**config.mk**
```make
export PLATFORM = ihp-sg13g2
export DESIGN_NAME = program_loader
export DESIGN_NICKNAME = d
export VERILOG_FILES = /design/src/rtl/program_loader.sv
export SDC_FILE = /design/constraint.sdc
export NUM_CORES = 1
export LEC_CHECK = 0
export ABC_AREA = 1
export CAP_MARGIN = 40
export CORE_MARGIN = 20
export CORE_UTILIZATION = 56
export DETAILED_ROUTE_END_ITERATION = 8
export DONT_BUFFER_PORTS = 1
export GPL_TIMING_DRIVEN = 0
export PLACE_DENSITY = 0.78
export SLEW_MARGIN = 5
export SYNTH_ARGS = -nofsm -noshare
export SYNTH_HDL_FRONTEND = slang
export SYNTH_SLANG_ARGS = --single-unit
```
**constraint.sdc**
```tcl
create_clock -name clk -period 1 [get_ports clk]
set_input_delay 0.1 -clock clk [delete_from_list [all_inputs] [get_ports clk]]
set_output_delay 0.1 -clock clk [all_outputs]
set_load 0.01 [all_outputs]
```
**src/rtl/program_loader.sv**
```systemverilog
// program_loader
// Writer side of the instruction-memory interface. Receives a program frame
// as a byte stream (LEN, N x {HI, LO}, CSUM), assembles 10-bit instructions
// and writes them sequentially into instruction memory starting at address 0.
// The CPU is held in reset while a load runs and after a failed load.
//
// Ports:
//   clk        - clock, all state changes on the rising edge
//   reset      - asynchronous, active-low reset
//   start      - single-cycle pulse that begins a load (ignored while busy)
//   rx_valid   - byte-source data valid
//   rx_data    - byte-source data
//   rx_ready   - loader can accept a byte (LEN, HI, LO, CSUM states)
//   imem_we    - instruction memory write strobe (one cycle per instruction)
//   imem_addr  - write address
//   imem_wdata - write data
//   cpu_hold   - holds the CPU in reset (load in progress or failed load)
//   busy       - load in progress
//   done       - last load completed OK (sticky until next start)
//   err_code   - 00 none, 01 format, 10 checksum, 11 timeout (sticky)
//   dbg_state  - current FSM state encoding, for observation only
//
// Handshake: a byte transfers on a rising edge where rx_valid=1 and
// rx_ready=1; rx_data must be stable while rx_valid=1, and rx_ready does not
// depend on rx_valid.
module program_loader #(
    parameter int ADDR_W  = 8,
    parameter int INSTR_W = 10,
    parameter int TIMEOUT = 255
) (
    input  logic               clk,
    input  logic               reset,
    input  logic               start,
    input  logic               rx_valid,
    input  logic [7:0]         rx_data,
    output logic               rx_ready,
    output logic               imem_we,
    output logic [ADDR_W-1:0]  imem_addr,
    output logic [INSTR_W-1:0] imem_wdata,
    output logic               cpu_hold,
    output logic               busy,
    output logic               done,
    output logic [1:0]         err_code,
    output logic [2:0]         dbg_state
);

    typedef enum logic [2:0] {
        S_IDLE  = 3'd0,
        S_LEN   = 3'd1,
        S_HI    = 3'd2,
        S_LO    = 3'd3,
        S_WRITE = 3'd4,
        S_CSUM  = 3'd5,
        S_DONE  = 3'd6,
        S_ERR   = 3'd7
    } state_t;

    // Idle counter only needs to reach TIMEOUT-1: the edge that would make
    // it equal TIMEOUT is the edge that moves to ERR.
    localparam int TW      = (TIMEOUT > 1) ? $clog2(TIMEOUT) : 1;
    localparam int TO_LAST = (TIMEOUT > 0) ? TIMEOUT - 1 : 0;

    state_t             state_q, state_d;
    logic [ADDR_W-1:0]  addr_q, addr_d;
    logic [8:0]         cnt_q, cnt_d;      // remaining instructions, 1..256
    logic [7:0]         csum_q, csum_d;
    logic [INSTR_W-1:0] instr_q, instr_d;
    logic [TW-1:0]      idle_q, idle_d;
    logic               done_d;
    logic [1:0]         err_d;
    logic               accept;
    logic               waiting;
    logic               timeout_hit;

    assign accept     = rx_valid && rx_ready;
    assign imem_addr  = addr_q;
    assign imem_wdata = instr_q;
    assign dbg_state  = state_q;

    assign waiting = (state_q == S_LEN) || (state_q == S_HI) ||
                     (state_q == S_LO)  || (state_q == S_CSUM);

    // An accepted byte on the same edge as the timeout wins.
    assign timeout_hit = (TIMEOUT != 0) && waiting && !accept &&
                         (idle_q == TW'(TO_LAST));

    always_comb begin
        state_d = state_q;
        addr_d  = addr_q;
        cnt_d   = cnt_q;
        csum_d  = csum_q;
        instr_d = instr_q;
        done_d  = done;
        err_d   = err_code;

        case (state_q)
            S_IDLE, S_DONE, S_ERR: begin
                if (start) begin
                    state_d = S_LEN;
                    addr_d  = '0;
                    csum_d  = '0;
                    done_d  = 1'b0;
                    err_d   = 2'b00;
                end
            end
            S_LEN: begin
                if (accept) begin
                    cnt_d   = (rx_data == 8'd0) ? 9'd256 : {1'b0, rx_data};
                    state_d = S_HI;
                end
            end
            S_HI: begin
                if (accept) begin
                    if (|rx_data[7:2]) begin
                        state_d = S_ERR;
                        err_d   = 2'b01;
                    end else begin
                        instr_d[INSTR_W-1:8] = rx_data[INSTR_W-9:0];
                        csum_d  = csum_q ^ rx_data;
                        state_d = S_LO;
                    end
                end
            end
            S_LO: begin
                if (accept) begin
                    instr_d[7:0] = rx_data;
                    csum_d  = csum_q ^ rx_data;
                    state_d = S_WRITE;
                end
            end
            S_WRITE: begin
                addr_d  = addr_q + ADDR_W'(1);
                cnt_d   = cnt_q - 9'd1;
                state_d = (cnt_q == 9'd1) ? S_CSUM : S_HI;
            end
            S_CSUM: begin
                if (accept) begin
                    if (rx_data == csum_q) begin
                        state_d = S_DONE;
                        done_d  = 1'b1;
                    end else begin
                        state_d = S_ERR;
                        err_d   = 2'b10;
                    end
                end
            end
            default: state_d = S_IDLE;
        endcase

        if (timeout_hit) begin
            state_d = S_ERR;
            err_d   = 2'b11;
        end

        // Idle counter restarts on every accept and on every state entry.
        if (TIMEOUT == 0 || accept || state_d != state_q || !waiting) begin
            idle_d = '0;
        end else begin
            idle_d = idle_q + TW'(1);
        end
    end

    // Outputs are registered from the next-state decode so they line up with
    // the state they describe.
    always_ff @(posedge clk or negedge reset) begin
        if (!reset) begin
            state_q  <= S_IDLE;
            addr_q   <= '0;
            cnt_q    <= '0;
            csum_q   <= '0;
            instr_q  <= '0;
            idle_q   <= '0;
            done     <= 1'b0;
            err_code <= 2'b00;
            rx_ready <= 1'b0;
            imem_we  <= 1'b0;
            busy     <= 1'b0;
            cpu_hold <= 1'b0;
        end else begin
            state_q  <= state_d;
            addr_q   <= addr_d;
            cnt_q    <= cnt_d;
            csum_q   <= csum_d;
            instr_q  <= instr_d;
            idle_q   <= idle_d;
            done     <= done_d;
            err_code <= err_d;
            rx_ready <= (state_d == S_LEN) || (state_d == S_HI) ||
                        (state_d == S_LO)  || (state_d == S_CSUM);
            imem_we  <= (state_d == S_WRITE);
            busy     <= (state_d == S_LEN) || (state_d == S_HI) ||
                        (state_d == S_LO)  || (state_d == S_CSUM) ||
                        (state_d == S_WRITE);
            // ERR keeps the CPU held so a partial program never runs.
            cpu_hold <= (state_d == S_LEN) || (state_d == S_HI) ||
                        (state_d == S_LO)  || (state_d == S_CSUM) ||
                        (state_d == S_WRITE) || (state_d == S_ERR);
        end
    end

endmodule

```
**ihp-sg13g2_excerpts/config.mk**
```make
# From ihp-sg13g2/config.mk (excerpt)
# A value set with ?= is a default, which the design's own settings replace.
export DONT_USE_CELLS += \
sg13g2_lgcp_1 \
sg13g2_sighold \
sg13g2_slgcp_1 \
sg13g2_dfrbp_2
export IO_PLACER_V ?= Metal2
export IO_PLACER_H ?= Metal3
export CORE_MARGIN ?= 17.5
export PLACE_DENSITY ?= 0.65
export MIN_ROUTING_LAYER    ?= Metal2
export MAX_ROUTING_LAYER    ?= Metal5
```
**ihp-sg13g2_excerpts/tech.lef**
```lef
# From ihp-sg13g2/lef/sg13g2_tech.lef (excerpt)
LAYER Metal2
  TYPE ROUTING ;
  DIRECTION VERTICAL ;
  PITCH 0.48 ;
  WIDTH 0.20 ;
END Metal2
LAYER Metal3
  TYPE ROUTING ;
  DIRECTION HORIZONTAL ;
  PITCH 0.42 ;
  WIDTH 0.20 ;
END Metal3
LAYER Metal4
  TYPE ROUTING ;
  DIRECTION VERTICAL ;
  PITCH 0.48 ;
  WIDTH 0.20 ;
END Metal4
LAYER Metal5
  TYPE ROUTING ;
  DIRECTION HORIZONTAL ;
  PITCH 0.42 ;
  WIDTH 0.20 ;
END Metal5
# From ihp-sg13g2/lef/sg13g2_stdcell.lef (excerpt)
SITE CoreSite
  CLASS CORE ;
  SIZE 0.48 BY 3.78 ;
END CoreSite
```
**ihp-sg13g2_excerpts/setRC.tcl**
```tcl
# From ihp-sg13g2/setRC.tcl (excerpt)
# Resistance in kohm and capacitance in pF, per um of wire. Final timing uses extracted values instead.
set_layer_rc -layer Metal2 -resistance 2.53519E-03 -capacitance 1.69121E-04
set_layer_rc -layer Metal3 -resistance 1.54329E-03 -capacitance 1.82832E-04
set_layer_rc -layer Metal4 -resistance 6.31424E-04 -capacitance 1.66454E-04
set_layer_rc -layer Metal5 -resistance 6.84051E-04 -capacitance 8.57431E-05
set_wire_rc -signal -resistance 2.07259E-03 -capacitance 1.73072E-04
set_wire_rc -clock -resistance 2.48603E-03 -capacitance 1.44812E-04
```
**ihp-sg13g2_excerpts/cells.lib**
```liberty
/* Excerpt of the cell library that the flow read, with its values unchanged. It holds, for a
   selection of cell families, the type with the most instances after synthesis of the first run.
   Some cells of the worst setup path after synthesis of the first run are included. Delay tables
   are given for some arcs of that path, cut to the rows and columns near its slews and loads. Of an
   arc's conditions, only those that set its delay on the path are kept. Other cells, attributes and
   tables are omitted. */
/* ihp-sg13g2/lib/sg13g2_stdcell_typ_1p20V_25C.lib */
library (sg13g2_stdcell_typ_1p20V_25C) {
  delay_model : table_lookup;
  capacitive_load_unit (1,pf);
  leakage_power_unit : "1pW";
  time_unit : "1ns";
  voltage_unit : "1V";
  nom_temperature : 25;
  nom_voltage : 1.2;
  operating_conditions (sg13g2_stdcell_typ_1p20V_25C) {
    process : 1;
    temperature : 25;
    voltage : 1.2;
  }
  lu_table_template (TIMING_DELAY_7x7ds1) {
    variable_1 : input_net_transition;
    variable_2 : total_output_net_capacitance;
  }
  cell (sg13g2_a21oi_2) {
    area : 14.5152;
    pin (Y) {
      direction : "output";
      function : "!((A1*A2)+B1)";
      timing () {
        related_pin : "B1";
        timing_sense : negative_unate;
        timing_type : combinational;
        when : "(A1 * !A2)";
        cell_rise (TIMING_DELAY_7x7ds1) {
          index_1 ("0.0186, 0.0966");
          index_2 ("0.001, 0.0468");
          values ( \
            "0.0401992, 0.177198", \
            "0.0660543, 0.212434" \
          );
        }
      }
    }
    pin (A1) {
      direction : "input";
      capacitance : 0.00581304;
    }
    pin (A2) {
      direction : "input";
      capacitance : 0.00608028;
    }
    pin (B1) {
      direction : "input";
      capacitance : 0.00564011;
    }
  }
  cell (sg13g2_dfrbpq_1) {
    area : 48.9888;
    cell_leakage_power : 510.516;
    pin (Q) {
      direction : "output";
      function : "IQ";
      timing () {
        related_pin : "CLK";
        timing_sense : non_unate;
        timing_type : rising_edge;
        cell_fall (TIMING_DELAY_7x7ds1) {
          index_1 ("0.0186, 0.0966, 0.174");
          index_2 ("0.039, 0.0648");
          values ( \
            "0.243731, 0.300859", \
            "0.281603, 0.338701", \
            "0.306819, 0.363899" \
          );
        }
      }
    }
    pin (CLK) {
      direction : "input";
      capacitance : 0.00276968;
    }
    pin (D) {
      direction : "input";
      capacitance : 0.00141962;
    }
    pin (RESET_B) {
      direction : "input";
      capacitance : 0.00508666;
    }
    ff (IQ,IQN) {
      clear : "RESET_B'";
      clocked_on : "CLK";
      next_state : "D";
    }
  }
  cell (sg13g2_inv_1) {
    area : 5.4432;
    cell_leakage_power : 63.0032;
    pin (Y) {
      direction : "output";
      function : "!(A)";
    }
    pin (A) {
      direction : "input";
      capacitance : 0.00286745;
    }
  }
  cell (sg13g2_nand2_1) {
    area : 7.2576;
    cell_leakage_power : 81.2456;
    pin (Y) {
      direction : "output";
      function : "!(A*B)";
    }
    pin (A) {
      direction : "input";
      capacitance : 0.00288593;
    }
    pin (B) {
      direction : "input";
      capacitance : 0.00297812;
    }
  }
  cell (sg13g2_nand2_2) {
    area : 10.8864;
    pin (Y) {
      direction : "output";
      function : "!(A*B)";
      timing () {
        related_pin : "A";
        timing_sense : negative_unate;
        timing_type : combinational;
        cell_fall (TIMING_DELAY_7x7ds1) {
          index_1 ("0.0186, 0.0966");
          index_2 ("0.001, 0.0468");
          values ( \
            "0.027759, 0.128487", \
            "0.0486642, 0.169885" \
          );
        }
      }
    }
    pin (A) {
      direction : "input";
      capacitance : 0.00559162;
    }
    pin (B) {
      direction : "input";
      capacitance : 0.00571313;
    }
  }
  cell (sg13g2_nor2_1) {
    area : 7.2576;
    cell_leakage_power : 82.9235;
    pin (Y) {
      direction : "output";
      function : "!(A+B)";
    }
    pin (A) {
      direction : "input";
      capacitance : 0.00304068;
    }
    pin (B) {
      direction : "input";
      capacitance : 0.00291906;
    }
  }
  cell (sg13g2_nor2_2) {
    area : 10.8864;
    pin (Y) {
      direction : "output";
      function : "!(A+B)";
      timing () {
        related_pin : "B";
        timing_sense : negative_unate;
        timing_type : combinational;
        cell_fall (TIMING_DELAY_7x7ds1) {
          index_1 ("0.0186, 0.0966");
          index_2 ("0.001, 0.0234");
          values ( \
            "0.0197571, 0.0476104", \
            "0.0386333, 0.0870498" \
          );
        }
      }
    }
    pin (A) {
      direction : "input";
      capacitance : 0.00580332;
    }
    pin (B) {
      direction : "input";
      capacitance : 0.00560432;
    }
  }
  cell (sg13g2_o21ai_1) {
    area : 9.072;
    cell_leakage_power : 126.64;
    pin (Y) {
      direction : "output";
      function : "!((A1+A2)*B1)";
    }
    pin (A1) {
      direction : "input";
      capacitance : 0.00337155;
    }
    pin (A2) {
      direction : "input";
      capacitance : 0.0033406;
    }
    pin (B1) {
      direction : "input";
      capacitance : 0.00320963;
    }
  }
}
```
## Use of the excerpt's cells after synthesis of the first run

Instances and area:

| library cell | number | area of all instances (µm²) |
|---|---|---|
| nand2_1 | 58 | 420.9 |
| dfrbpq_1 | 53 | 2596.4 |
| nor2_1 | 39 | 283.0 |
| inv_1 | 37 | 201.4 |
| o21ai_1 | 24 | 217.7 |
| nand2_2 | 9 | 98.0 |
| nor2_2 | 9 | 98.0 |
| a21oi_2 | 3 | 43.5 |
| types not in the excerpt (20) | 97 | 1074.0 |
| all cells | 329 | 5033.0 |

## Worst setup path after synthesis of the first run, arc by arc

Ideal clock, no wire load.

- Path type: register to register
- Launch clock arrival: 0.0000 ns

Arcs:

| library cell | timing arc | edges | slew at the input (ns) | fanout | load (pF) | arc delay (ns) |
|---|---|---|---|---|---|---|
| dfrbpq_1 | CLK->Q | rise->fall | 0.0000 | 4 | 0.0412 | 0.2395 |
| inv_8 | A->Y | fall->rise | 0.1316 | 5 | 0.0205 | 0.0445 |
| nand2_2 | A->Y | rise->fall | 0.0365 | 6 | 0.0283 | 0.0953 |
| nand2_2 | A->Y | fall->rise | 0.1020 | 3 | 0.0145 | 0.0667 |
| nor2_2 | B->Y | rise->fall | 0.0541 | 4 | 0.0170 | 0.0550 |
| nand2_2 | A->Y | fall->rise | 0.0518 | 4 | 0.0122 | 0.0471 |
| nand2_1 | A->Y | rise->fall | 0.0413 | 1 | 0.0055 | 0.0568 |
| a21oi_2 | B1->Y | fall->rise | 0.0495 | 7 | 0.0272 | 0.1309 |
| buf_8 | A->X | rise->rise | 0.1406 | 10 | 0.0344 | 0.1211 |
| nand3b_1 | B->Y | rise->fall | 0.0359 | 1 | 0.0031 | 0.0748 |
| o21ai_1 | B1->Y | fall->rise | 0.0570 | 1 | 0.0014 | 0.0395 |

- Arrival time: 0.9712 ns
- Data required time: 0.8736 ns
- Path slack: -0.0976 ns

==> impl_metrics.csv, run 1 <==
group,metric,value,unit
floorplanning,dieWidth,135,um
setup_path,cp-start-kind,"register",
routing,ant_nets,0,
floorplanning,top_level_ports,40,
synth,synthesized_area,5030,um2
synth,synthesis.instances,329,
global_route,globalRoute.totalOverflow,0,
floorplanning,number_of_rows_in_the_core_area,24,
setup_path,worst_setup_path_startpoint,"dbg_state[2]",
synth,number_of_nets_in_the_synthesized_netlist,341,
timing,finalHoldWorstSlack,-0.0349,ns
timing,rsz_0062_raised_after_global_routing,"yes",
cts,cts.sinks,53,
power_and_ir_drop,clkPwrFrac,10.5,%
setup_path,critical_path_arrival,1.35,ns
timing,drv_fanout,0,
placement,place_hpwl,6.28,mm
setup_path,highest_net_fanout_along_the_worst_path,4,
layout,drive_gt1_share,30.3,%
layout,number_of_antenna_diodes,0,
synth,synthesis.area_per_instance,15.3,um2
timing,finalWorstPathRequiredPeriod,1.23,ns
layout,syn_to_final_growth,29.5,%
layout,leading_cell_type_in_the_layout_fill_and_taps_excluded,"sg13g2_buf_1",
synth,seq_cells_post_synth,53,
timing,final.setup.worst_slack,-0.233,ns
global_route,via_count_of_the_first_global_routing_pass,2567,
synth,synth-main-ff-cell,"sg13g2_dfrbpq_1",
cts,cts.path.max_buffers,2,
global_route,grt_max_degree,54,
timing,timing.final.max_slew_violations,0,
floorplanning,die_height,135,um
cts,cts_root_buffer,"sg13g2_buf_4",
routing,drc,0,
status,status,"finished, violations left",
placement,globalplace.congestion,0.501,
power_and_ir_drop,switchingPower,2580,uW
power_and_ir_drop,cellLeakagePower,0.193,uW
setup_path,r2r_start,"dbg_state[2]",
power_and_ir_drop,power.sequential.fraction,50.3,%
floorplanning,core_region_area,8580,um2
setup_path,timing.critical_path.required,1.12,ns
timing,tightestPinTransition,0.166,ns
setup_path,cp_capture_type,"register",
setup_path,criticalPathCategory,"reg -> reg",
cts,htreeDepth,3,
global_route,combined_global_route_utilization_of_all_metal_layers,8.45,%
layout,final_core_util,76.0,%
timing,final-hold-violation-count,53,
worst_hold_path,hp-class,"in -> async",
power_and_ir_drop,switching_share,31.2,%
power_and_ir_drop,power.share.combinational,39.1,%
global_route,grt_antenna_before_repair,0,
power_and_ir_drop,power-per-cell-area,1270,nW/um2
cts,numCtsBuffers,9,
layout,fillCellCount,313,
synth,seq_area_frac_synth,51.6,%
cts,cts.reportedPaths.clkPinSlew,0.05,ns
routing,num_vias,2666,
status,failed_checks,"negative hold slack, negative setup slack",
timing,final.period_utilization,123,%
routing,via_per_inst,6.30,
timing,slew-limit-headroom,93.4,%
timing,worst_clock_skew,0.00559,ns
floorplanning,tap_cells,0,
power_and_ir_drop,int_power,5690,uW
cts,clk-insertion-delay-late,0.24,ns
routing,drt_iter0_drc,222,
cts,cts_tree,"built",
global_route,grt_first_pass_wirelength,16.8,mm
routing,wl_per_cell,27.1,um
routing,drt_pre_antenna_iters,4,
run,max_cap_violations,0,
floorplanning,starting_density,58.7,%
placement,placement.io_buffers,0,
synth,yosysWarnings,1,
synth,netlist.area_leader.share,51.6,%
routing,finalWirelength,11.4,mm
synth,post_synth_num_cell_types,28,
layout,register_area,2610,um2
layout,multi_input_comb_area,2350,um2
timing,max_freq,0.811,GHz
synth,yosys.area.top_type,"sg13g2_dfrbpq_1",
floorplanning,die_area,18200,um2
layout,layout_common_cells,"sg13g2_buf_1, sg13g2_dfrbpq_1, sg13g2_nand2_1, sg13g2_inv_1, sg13g2_nand2_2",
power_and_ir_drop,irDropWorstVdd,0.0159,V
synth,synthTopCellsByArea,"sg13g2_dfrbpq_1, sg13g2_nand2_1, sg13g2_nor2_1",
timing,setup_viol,47,
layout,design.final.nets,430,
## path summary, 6_finish.rpt
check | endpoint | slack (ns) | depth (start not counted)
min reg2reg | csum_q[6] | 0.32 | 2
min in group clk | imem_wdata[0] | 0.03 | 2
max | cpu_hold | -0.23 | 10
min | idle_q[5] | -0.03 | 0
max reg2reg | cpu_hold | -0.23 | 10
max in group asynchronous | cnt_q[8] | 1.01 | 0
## what timing repair did
| action | CTS | global route |
|---|---|---|
| resized for setup | 81 | 41 |
| pin swaps | 44 | 30 |
| setup endpoints to repair | 49 | 50 |
| endpoints found under the hold margin | 64 | 54 |
| cloned | 0 | 0 |
| hold buffers | 6 | 1 |
| setup buffers | 61 | 21 |
## cells in the mapped netlist (2+ instances only)
library cell and count:
sg13g2_a22oi_1 4, sg13g2_xnor2_1 11, sg13g2_nand3b_1 8, sg13g2_nor2_1 39, sg13g2_mux2_1 4, sg13g2_inv_1 37
sg13g2_nand4_1 3, sg13g2_a21oi_1 14, sg13g2_nor3_1 3, sg13g2_inv_2 2, sg13g2_nand3_1 26, sg13g2_nor2_2 9
sg13g2_nand2_1 58, sg13g2_nor2b_1 3, sg13g2_a21oi_2 3, sg13g2_xor2_1 4, sg13g2_dfrbpq_1 53, sg13g2_nand2_2 9
sg13g2_nand2b_1 7, sg13g2_o21ai_1 24
## power by group through the flow
stage	registers, uW	logic, uW	clock network, uW
floorplan	4050	1470	0
global placement	4160	1740	0
detailed placement	4170	1820	0
CTS	4160	2660	886
global route	4220	3490	969
finish	4160	3240	869
## flip-flops by register name, indices dropped and copies added, names as in the netlist
name	cells
done	1
rx_ready	1
imem_wdata	10
imem_we	1
idle_q	8
cnt_q	9
busy	1
cpu_hold	1
err_code	2
dbg_state	3
csum_q	8
imem_addr	8
## cell type report
cell class | instances | share of cell area, %
Sequential cell | 53 | 40.1
Multi-Input combinational cell | 232 | 36.0
Timing Repair Buffer | 79 | 16.3
Inverter | 41 | 4.20
Clock buffer | 13 | 2.45
Buffer | 2 | 0.724
Clock inverter | 3 | 0.251
## critical path, stage by stage (launching register included)
cell and delay [ns]:
sg13g2_dfrbpq_2 0.26, sg13g2_inv_8 0.04, sg13g2_nor2_2 0.08, sg13g2_buf_2 0.11
sg13g2_nor2_2 0.05, sg13g2_buf_2 0.09, sg13g2_nand2_2 0.04, sg13g2_nand3_1 0.11
sg13g2_nor2_2 0.10, sg13g2_nand3_1 0.13, sg13g2_nand2b_1 0.11
## layer usage
metal | track usage [%] | routed length, um | vias up
Metal1 | - | - | 1293
Metal4 | 0.527 | 830 | 2
Metal3 | 12.6 | 4630 | 130
Metal5 | 0 | 4 | -
Metal2 | 21.9 | 5990 | 1241
## logic make-up after synthesis
kind of cell	count (synthesis)	synth area share [%]
buffers and inverters	44	5.66
DFF	53	51.6
and+or+nand+nor	167	28.1
muxes	4	1.44
xor gates and xnor gates	15	4.33
AOI/OAI and AO/OA	46	8.87
## metrics by stage
stage          total power, uW  cell area (um2)  TNS (ns)  worst slack (ns)  cells
6_report                  8270             6520     -6.59            -0.233    423
5_1_grt                   8680             6520    -10.10            -0.302    423
4_1_cts                   7700             6220     -4.38            -0.175    411
3_5_place_dp              5990             5080    -11.42            -0.419    334
3_3_place_gp              5900             5050     -6.68            -0.250    329
2_1_floorplan             5520             5050    -0.323           -0.0519    329
(Power assumes the default switching activity.)
==> inputs of run 2 (changes only) <==
SKIP_CTS_REPAIR_TIMING = 1   (was unset)
SKIP_LAST_GASP = 1   (was unset)
==> impl_metrics.csv, run 2 (synthesis gave the netlist of run 1 again) <==
group,metric,value,unit
status,status,"finished, violations left",
status,failed_checks,"max-fanout violations, negative setup slack",
layout,post_layout_nonfiller_instances,407,
global_route,globalRoute.totalOverflow,0,
routing,drt_iter0_drc,174,
timing,final-hold-violation-count,0,
worst_hold_path,hp-class,"in -> reg",
cts,cts.sinks,53,
global_route,via_count_of_the_first_global_routing_pass,2276,
floorplanning,dieWidth,135,um
routing,via_per_inst,6.10,
routing,dr_wl_metal3,4.28,mm
cts,clk-insertion-delay-late,0.24,ns
layout,leading_cell_type_in_the_layout_fill_and_taps_excluded,"sg13g2_nand2_1",
floorplanning,die_height,135,um
power_and_ir_drop,cellLeakagePower,0.195,uW
timing,rsz_0062_raised_after_global_routing,"yes",
setup_path,timing.critical_path.to,"csum_q[3]",
floorplanning,tap_cells,0,
layout,largest_register_ff_count,10,
floorplanning,number_of_rows_in_the_core_area,24,
setup_path,highest_net_fanout_along_the_worst_path,6,
placement,pre_cts_slack,-0.419,ns
setup_path,rrSetupSlack,-0.28,ns
setup_path,rr_endpoint,"csum_q[3]",
timing,setup_viol,72,
setup_path,critical_path_arrival,1.38,ns
power_and_ir_drop,irDropWorstVdd,0.0131,V
timing,drv_fanout,2,
cts,numCtsBuffers,9,
global_route,grt_max_degree,54,
routing,finalWirelength,9.97,mm
floorplanning,core_region_area,8580,um2
global_route,grt_first_pass_wirelength,14.0,mm
timing,final.period_utilization,128,%
layout,fillCellCount,397,
routing,wl_per_cell,24.5,um
power_and_ir_drop,power-per-cell-area,1250,nW/um2
cts,cts_root_buffer,"sg13g2_buf_4",
layout,syn_to_final_growth,21.2,%
routing,drt_pre_antenna_iters,5,
timing,timing.final.max_slew_violations,0,
routing,drc,0,
setup_path,cp-start-kind,"register",
placement,placement.io_buffers,0,
cts,cts_tree,"built",
setup_path,criticalPathCategory,"reg -> reg",
setup_path,r2r_cell_count,9,
routing,ant_nets,0,
cts,htreeDepth,3,
placement,place_hpwl,6.28,mm
routing,num_vias,2484,
timing,tightestPinTransition,0.830,ns
layout,design.final.nets,414,
routing,metal4WireLength,383,um
layout,layout_common_cells,"sg13g2_nand2_1, sg13g2_buf_1, sg13g2_dfrbpq_1, sg13g2_inv_1, sg13g2_nor2_1",
setup_path,cp_capture_type,"register",
placement,placedCellCount,334,
global_route,combined_global_route_utilization_of_all_metal_layers,7.04,%
cts,cts.path.max_buffers,2,
run,max_cap_violations,0,
timing,finalWorstPathRequiredPeriod,1.28,ns
floorplanning,top_level_ports,40,
timing,worst_clock_skew,0.00570,ns
global_route,grt_antenna_before_repair,0,
setup_path,timing.critical_path.required,1.10,ns
timing,final.setup.worst_slack,-0.278,ns
cts,cts.reportedPaths.clkPinSlew,0.05,ns
floorplanning,starting_density,58.7,%
placement,globalplace.congestion,0.501,
layout,number_of_antenna_diodes,0,
timing,max_freq,0.782,GHz
setup_path,worst_setup_path_startpoint,"dbg_state[2]",
floorplanning,die_area,18200,um2
timing,slew-limit-headroom,66.9,%
setup_path,r2r_start,"dbg_state[2]",
routing,drt_metal2_wl,5.30,mm
layout,drive_gt1_share,22.9,%
## run 2: how the worst min path moves through the flow
| stage | start | to | slack [ns] | cells after the start |
|---|---|---|---|---|
| finish | rx_data[6] | cnt_q[6] | 0.02 | 2 |
| global placement | reset | idle_q[5] | 0.22 | 0 |
| floorplan | reset | busy | 0.20 | 0 |
| CTS | reset | idle_q[5] | -0.03 | 0 |
| detailed placement | reset | idle_q[6] | 0.22 | 0 |
| global route | rx_data[6] | cnt_q[6] | 0.01 | 2 |
## run 2: layout make-up
class	count	area [um2]	share of cell area (%)
flip-flops and latches	53	2610	42.8
multi-input cells	232	2290	37.5
repair buffers	62	671	11.0
inverters	41	261	4.28
clock buffers	13	160	2.62
plain buffers	3	92.5	1.52
clock inverters	3	16.3	0.268
## run 2: per-layer routing
metal	part of all wire [%]	vias up	global-route usage, %
Metal5	0.020	-	0
Metal4	3.8	2	0.158
Metal3	43	81	11.1
Metal2	53	1142	17.7
Metal1	-	1259	-
## run 2: worst max-delay path: stages, from the launching register on
cell	delay, ns
sg13g2_dfrbpq_2	0.25
sg13g2_inv_8	0.04
sg13g2_nand2_2	0.11
sg13g2_buf_1	0.11
sg13g2_nor2_2	0.11
sg13g2_buf_1	0.11
sg13g2_a21oi_2	0.09
sg13g2_buf_8	0.10
sg13g2_buf_2	0.08
sg13g2_o21ai_1	0.13
## run 2: power by group
group / internal (uW) / switching [uW]
clock: 386 / 480
sequential: 3750 / 396
combinational: 1170 / 1460
## run 2: through the flow
stage	cell area [um2]	power [uW]	TNS [ns]	utilization (%)	hold WS, ns
after floorplan	5050	5520	-0.323	-	0.197
after global placement	5050	5900	-6.68	58.8	0.225
after detailed placement	5080	5990	-11.42	59.2	0.224
after CTS	5260	6850	-12.25	61.3	-0.0324
after global routing	6100	8080	-14.74	71.1	0.0127
final	6100	7640	-9.47	71.1	0.0185
==> inputs of run 3 (changes only) <==
HOLD_SLACK_MARGIN = 0.03   (was unset)
==> impl_metrics.csv, run 3 (synthesis gave the netlist of run 1 again) <==
group,metric,value,unit
cts,cts_root_buffer,"sg13g2_buf_4",
routing,drc,0,
cts,cts.path.max_buffers,2,
timing,finalHoldWorstSlack,-0.0331,ns
placement,globalplace.congestion,0.501,
setup_path,r2r_start,"dbg_state[2]",
power_and_ir_drop,power-per-cell-area,1250,nW/um2
routing,num_vias,2447,
global_route,globalRoute.totalOverflow,0,
setup_path,cp-start-kind,"register",
layout,finalInstanceArea,6100,um2
power_and_ir_drop,cellLeakagePower,0.196,uW
floorplanning,dieWidth,135,um
timing,max_freq,0.784,GHz
timing,fin_tns_setup,-6.14,ns
timing,final-hold-violation-count,53,
setup_path,cp_capture_type,"register",
cts,clk-insertion-delay-late,0.24,ns
setup_path,criticalPathCategory,"reg -> reg",
setup_path,worst_setup_path_startpoint,"dbg_state[2]",
status,status,"finished, violations left",
cts,htreeDepth,3,
floorplanning,number_of_rows_in_the_core_area,24,
cts,cts_tree,"built",
status,failed_checks,"negative hold slack, negative setup slack",
timing,tightestPinTransition,0.149,ns
cts,cts.reportedPaths.clkPinSlew,0.05,ns
layout,leading_cell_type_in_the_layout_fill_and_taps_excluded,"sg13g2_nand2_1",
setup_path,critical_path_arrival,1.37,ns
routing,ant_nets,0,
run,max_cap_violations,0,
timing,slew-limit-headroom,94.1,%
routing,drt_iter0_drc,224,
routing,via_per_inst,6.01,
placement,post_dp_cell_area,5080,um2
timing,drv_fanout,0,
global_route,combined_global_route_utilization_of_all_metal_layers,7.04,%
timing,setup_viol,41,
global_route,grt_first_pass_wirelength,14.0,mm
layout,number_of_antenna_diodes,0,
placement,placement.io_buffers,0,
global_route,grt_antenna_before_repair,0,
power_and_ir_drop,fin_total_pwr,7600,uW
floorplanning,top_level_ports,40,
routing,drt_pre_antenna_iters,4,
timing,timing.final.max_slew_violations,0,
setup_path,highest_net_fanout_along_the_worst_path,6,
layout,drive_gt1_share,22.9,%
layout,largest_register_ff_count,10,
timing,final.setup.worst_slack,-0.275,ns
cts,cts.sinks,53,
routing,wl_per_cell,24.2,um
timing,worst_clock_skew,0.00725,ns
global_route,via_count_of_the_first_global_routing_pass,2276,
timing,final.period_utilization,128,%
layout,design.final.nets,414,
setup_path,timing.critical_path.required,1.09,ns
placement,place_hpwl,6.28,mm
timing,rsz_0062_raised_after_global_routing,"yes",
floorplanning,die_area,18200,um2
cts,numCtsBuffers,9,
timing,finalWorstPathRequiredPeriod,1.28,ns
worst_hold_path,hp-class,"in -> async",
layout,syn_to_final_growth,21.2,%
floorplanning,die_height,135,um
layout,layout_common_cells,"sg13g2_nand2_1, sg13g2_buf_1, sg13g2_dfrbpq_1, sg13g2_inv_1, sg13g2_nor2_1",
power_and_ir_drop,irDropWorstVdd,0.0131,V
floorplanning,tap_cells,0,
routing,finalWirelength,9.87,mm
floorplanning,starting_density,58.7,%
setup_path,rrSetupSlack,-0.28,ns
floorplanning,core_region_area,8580,um2
global_route,grt_max_degree,54,
-- run 3: cell type report --
class,count,area (um2)
plain buffers,3,92.5
repair buffers,62,671
inverters,41,261
flip-flops and latches,53,2610
clock buffers,13,160
fillers,395,2480
clock inverters,3,16.3
multi-input cells,232,2290
-- run 3: where the power goes --
| group | switching [uW] | internal, uW |
|---|---|---|
| Sequential | 394 | 3750 |
| Combinational | 1430 | 1170 |
| Clock | 469 | 386 |
-- run 3: through the flow --
step | util, % | hold slack [ns] | cells | worst slack [ns]
detailed placement | 59.2 | 0.224 | 334 | -0.419
CTS | 61.3 | -0.0324 | 350 | -0.435
global route | 71.1 | -0.0479 | 407 | -0.362
finish | 71.1 | -0.0331 | 407 | -0.275
global placement | 58.8 | 0.225 | 329 | -0.250
floorplan | - | 0.197 | 329 | -0.0519
-- run 3: final timing paths --
check / endpoint / cells after the start
min in group clk: done / 3
setup / recovery: csum_q[3] / 10
setup reg to reg: csum_q[3] / 10
hold / removal: idle_q[5] / 0
max in group asynchronous: imem_wdata[4] / 0
hold reg to reg: csum_q[6] / 2
-- run 3: per-layer routing --
metal	track usage, %	wire length, um
Metal2	17.7	5180
Metal3	11.1	4160
Metal4	0.158	519
Metal5	0	0
-- run 3: critical path: stages (launching register included) --
cell and delay, ns:
sg13g2_dfrbpq_2 0.26, sg13g2_inv_8 0.05, sg13g2_nand2_2 0.08, sg13g2_nand2_2 0.10, sg13g2_nor2_2 0.12, sg13g2_nand2_2 0.11
sg13g2_nand2_2 0.05, sg13g2_a21oi_2 0.05, sg13g2_buf_8 0.10, sg13g2_buf_2 0.08, sg13g2_o21ai_1 0.13
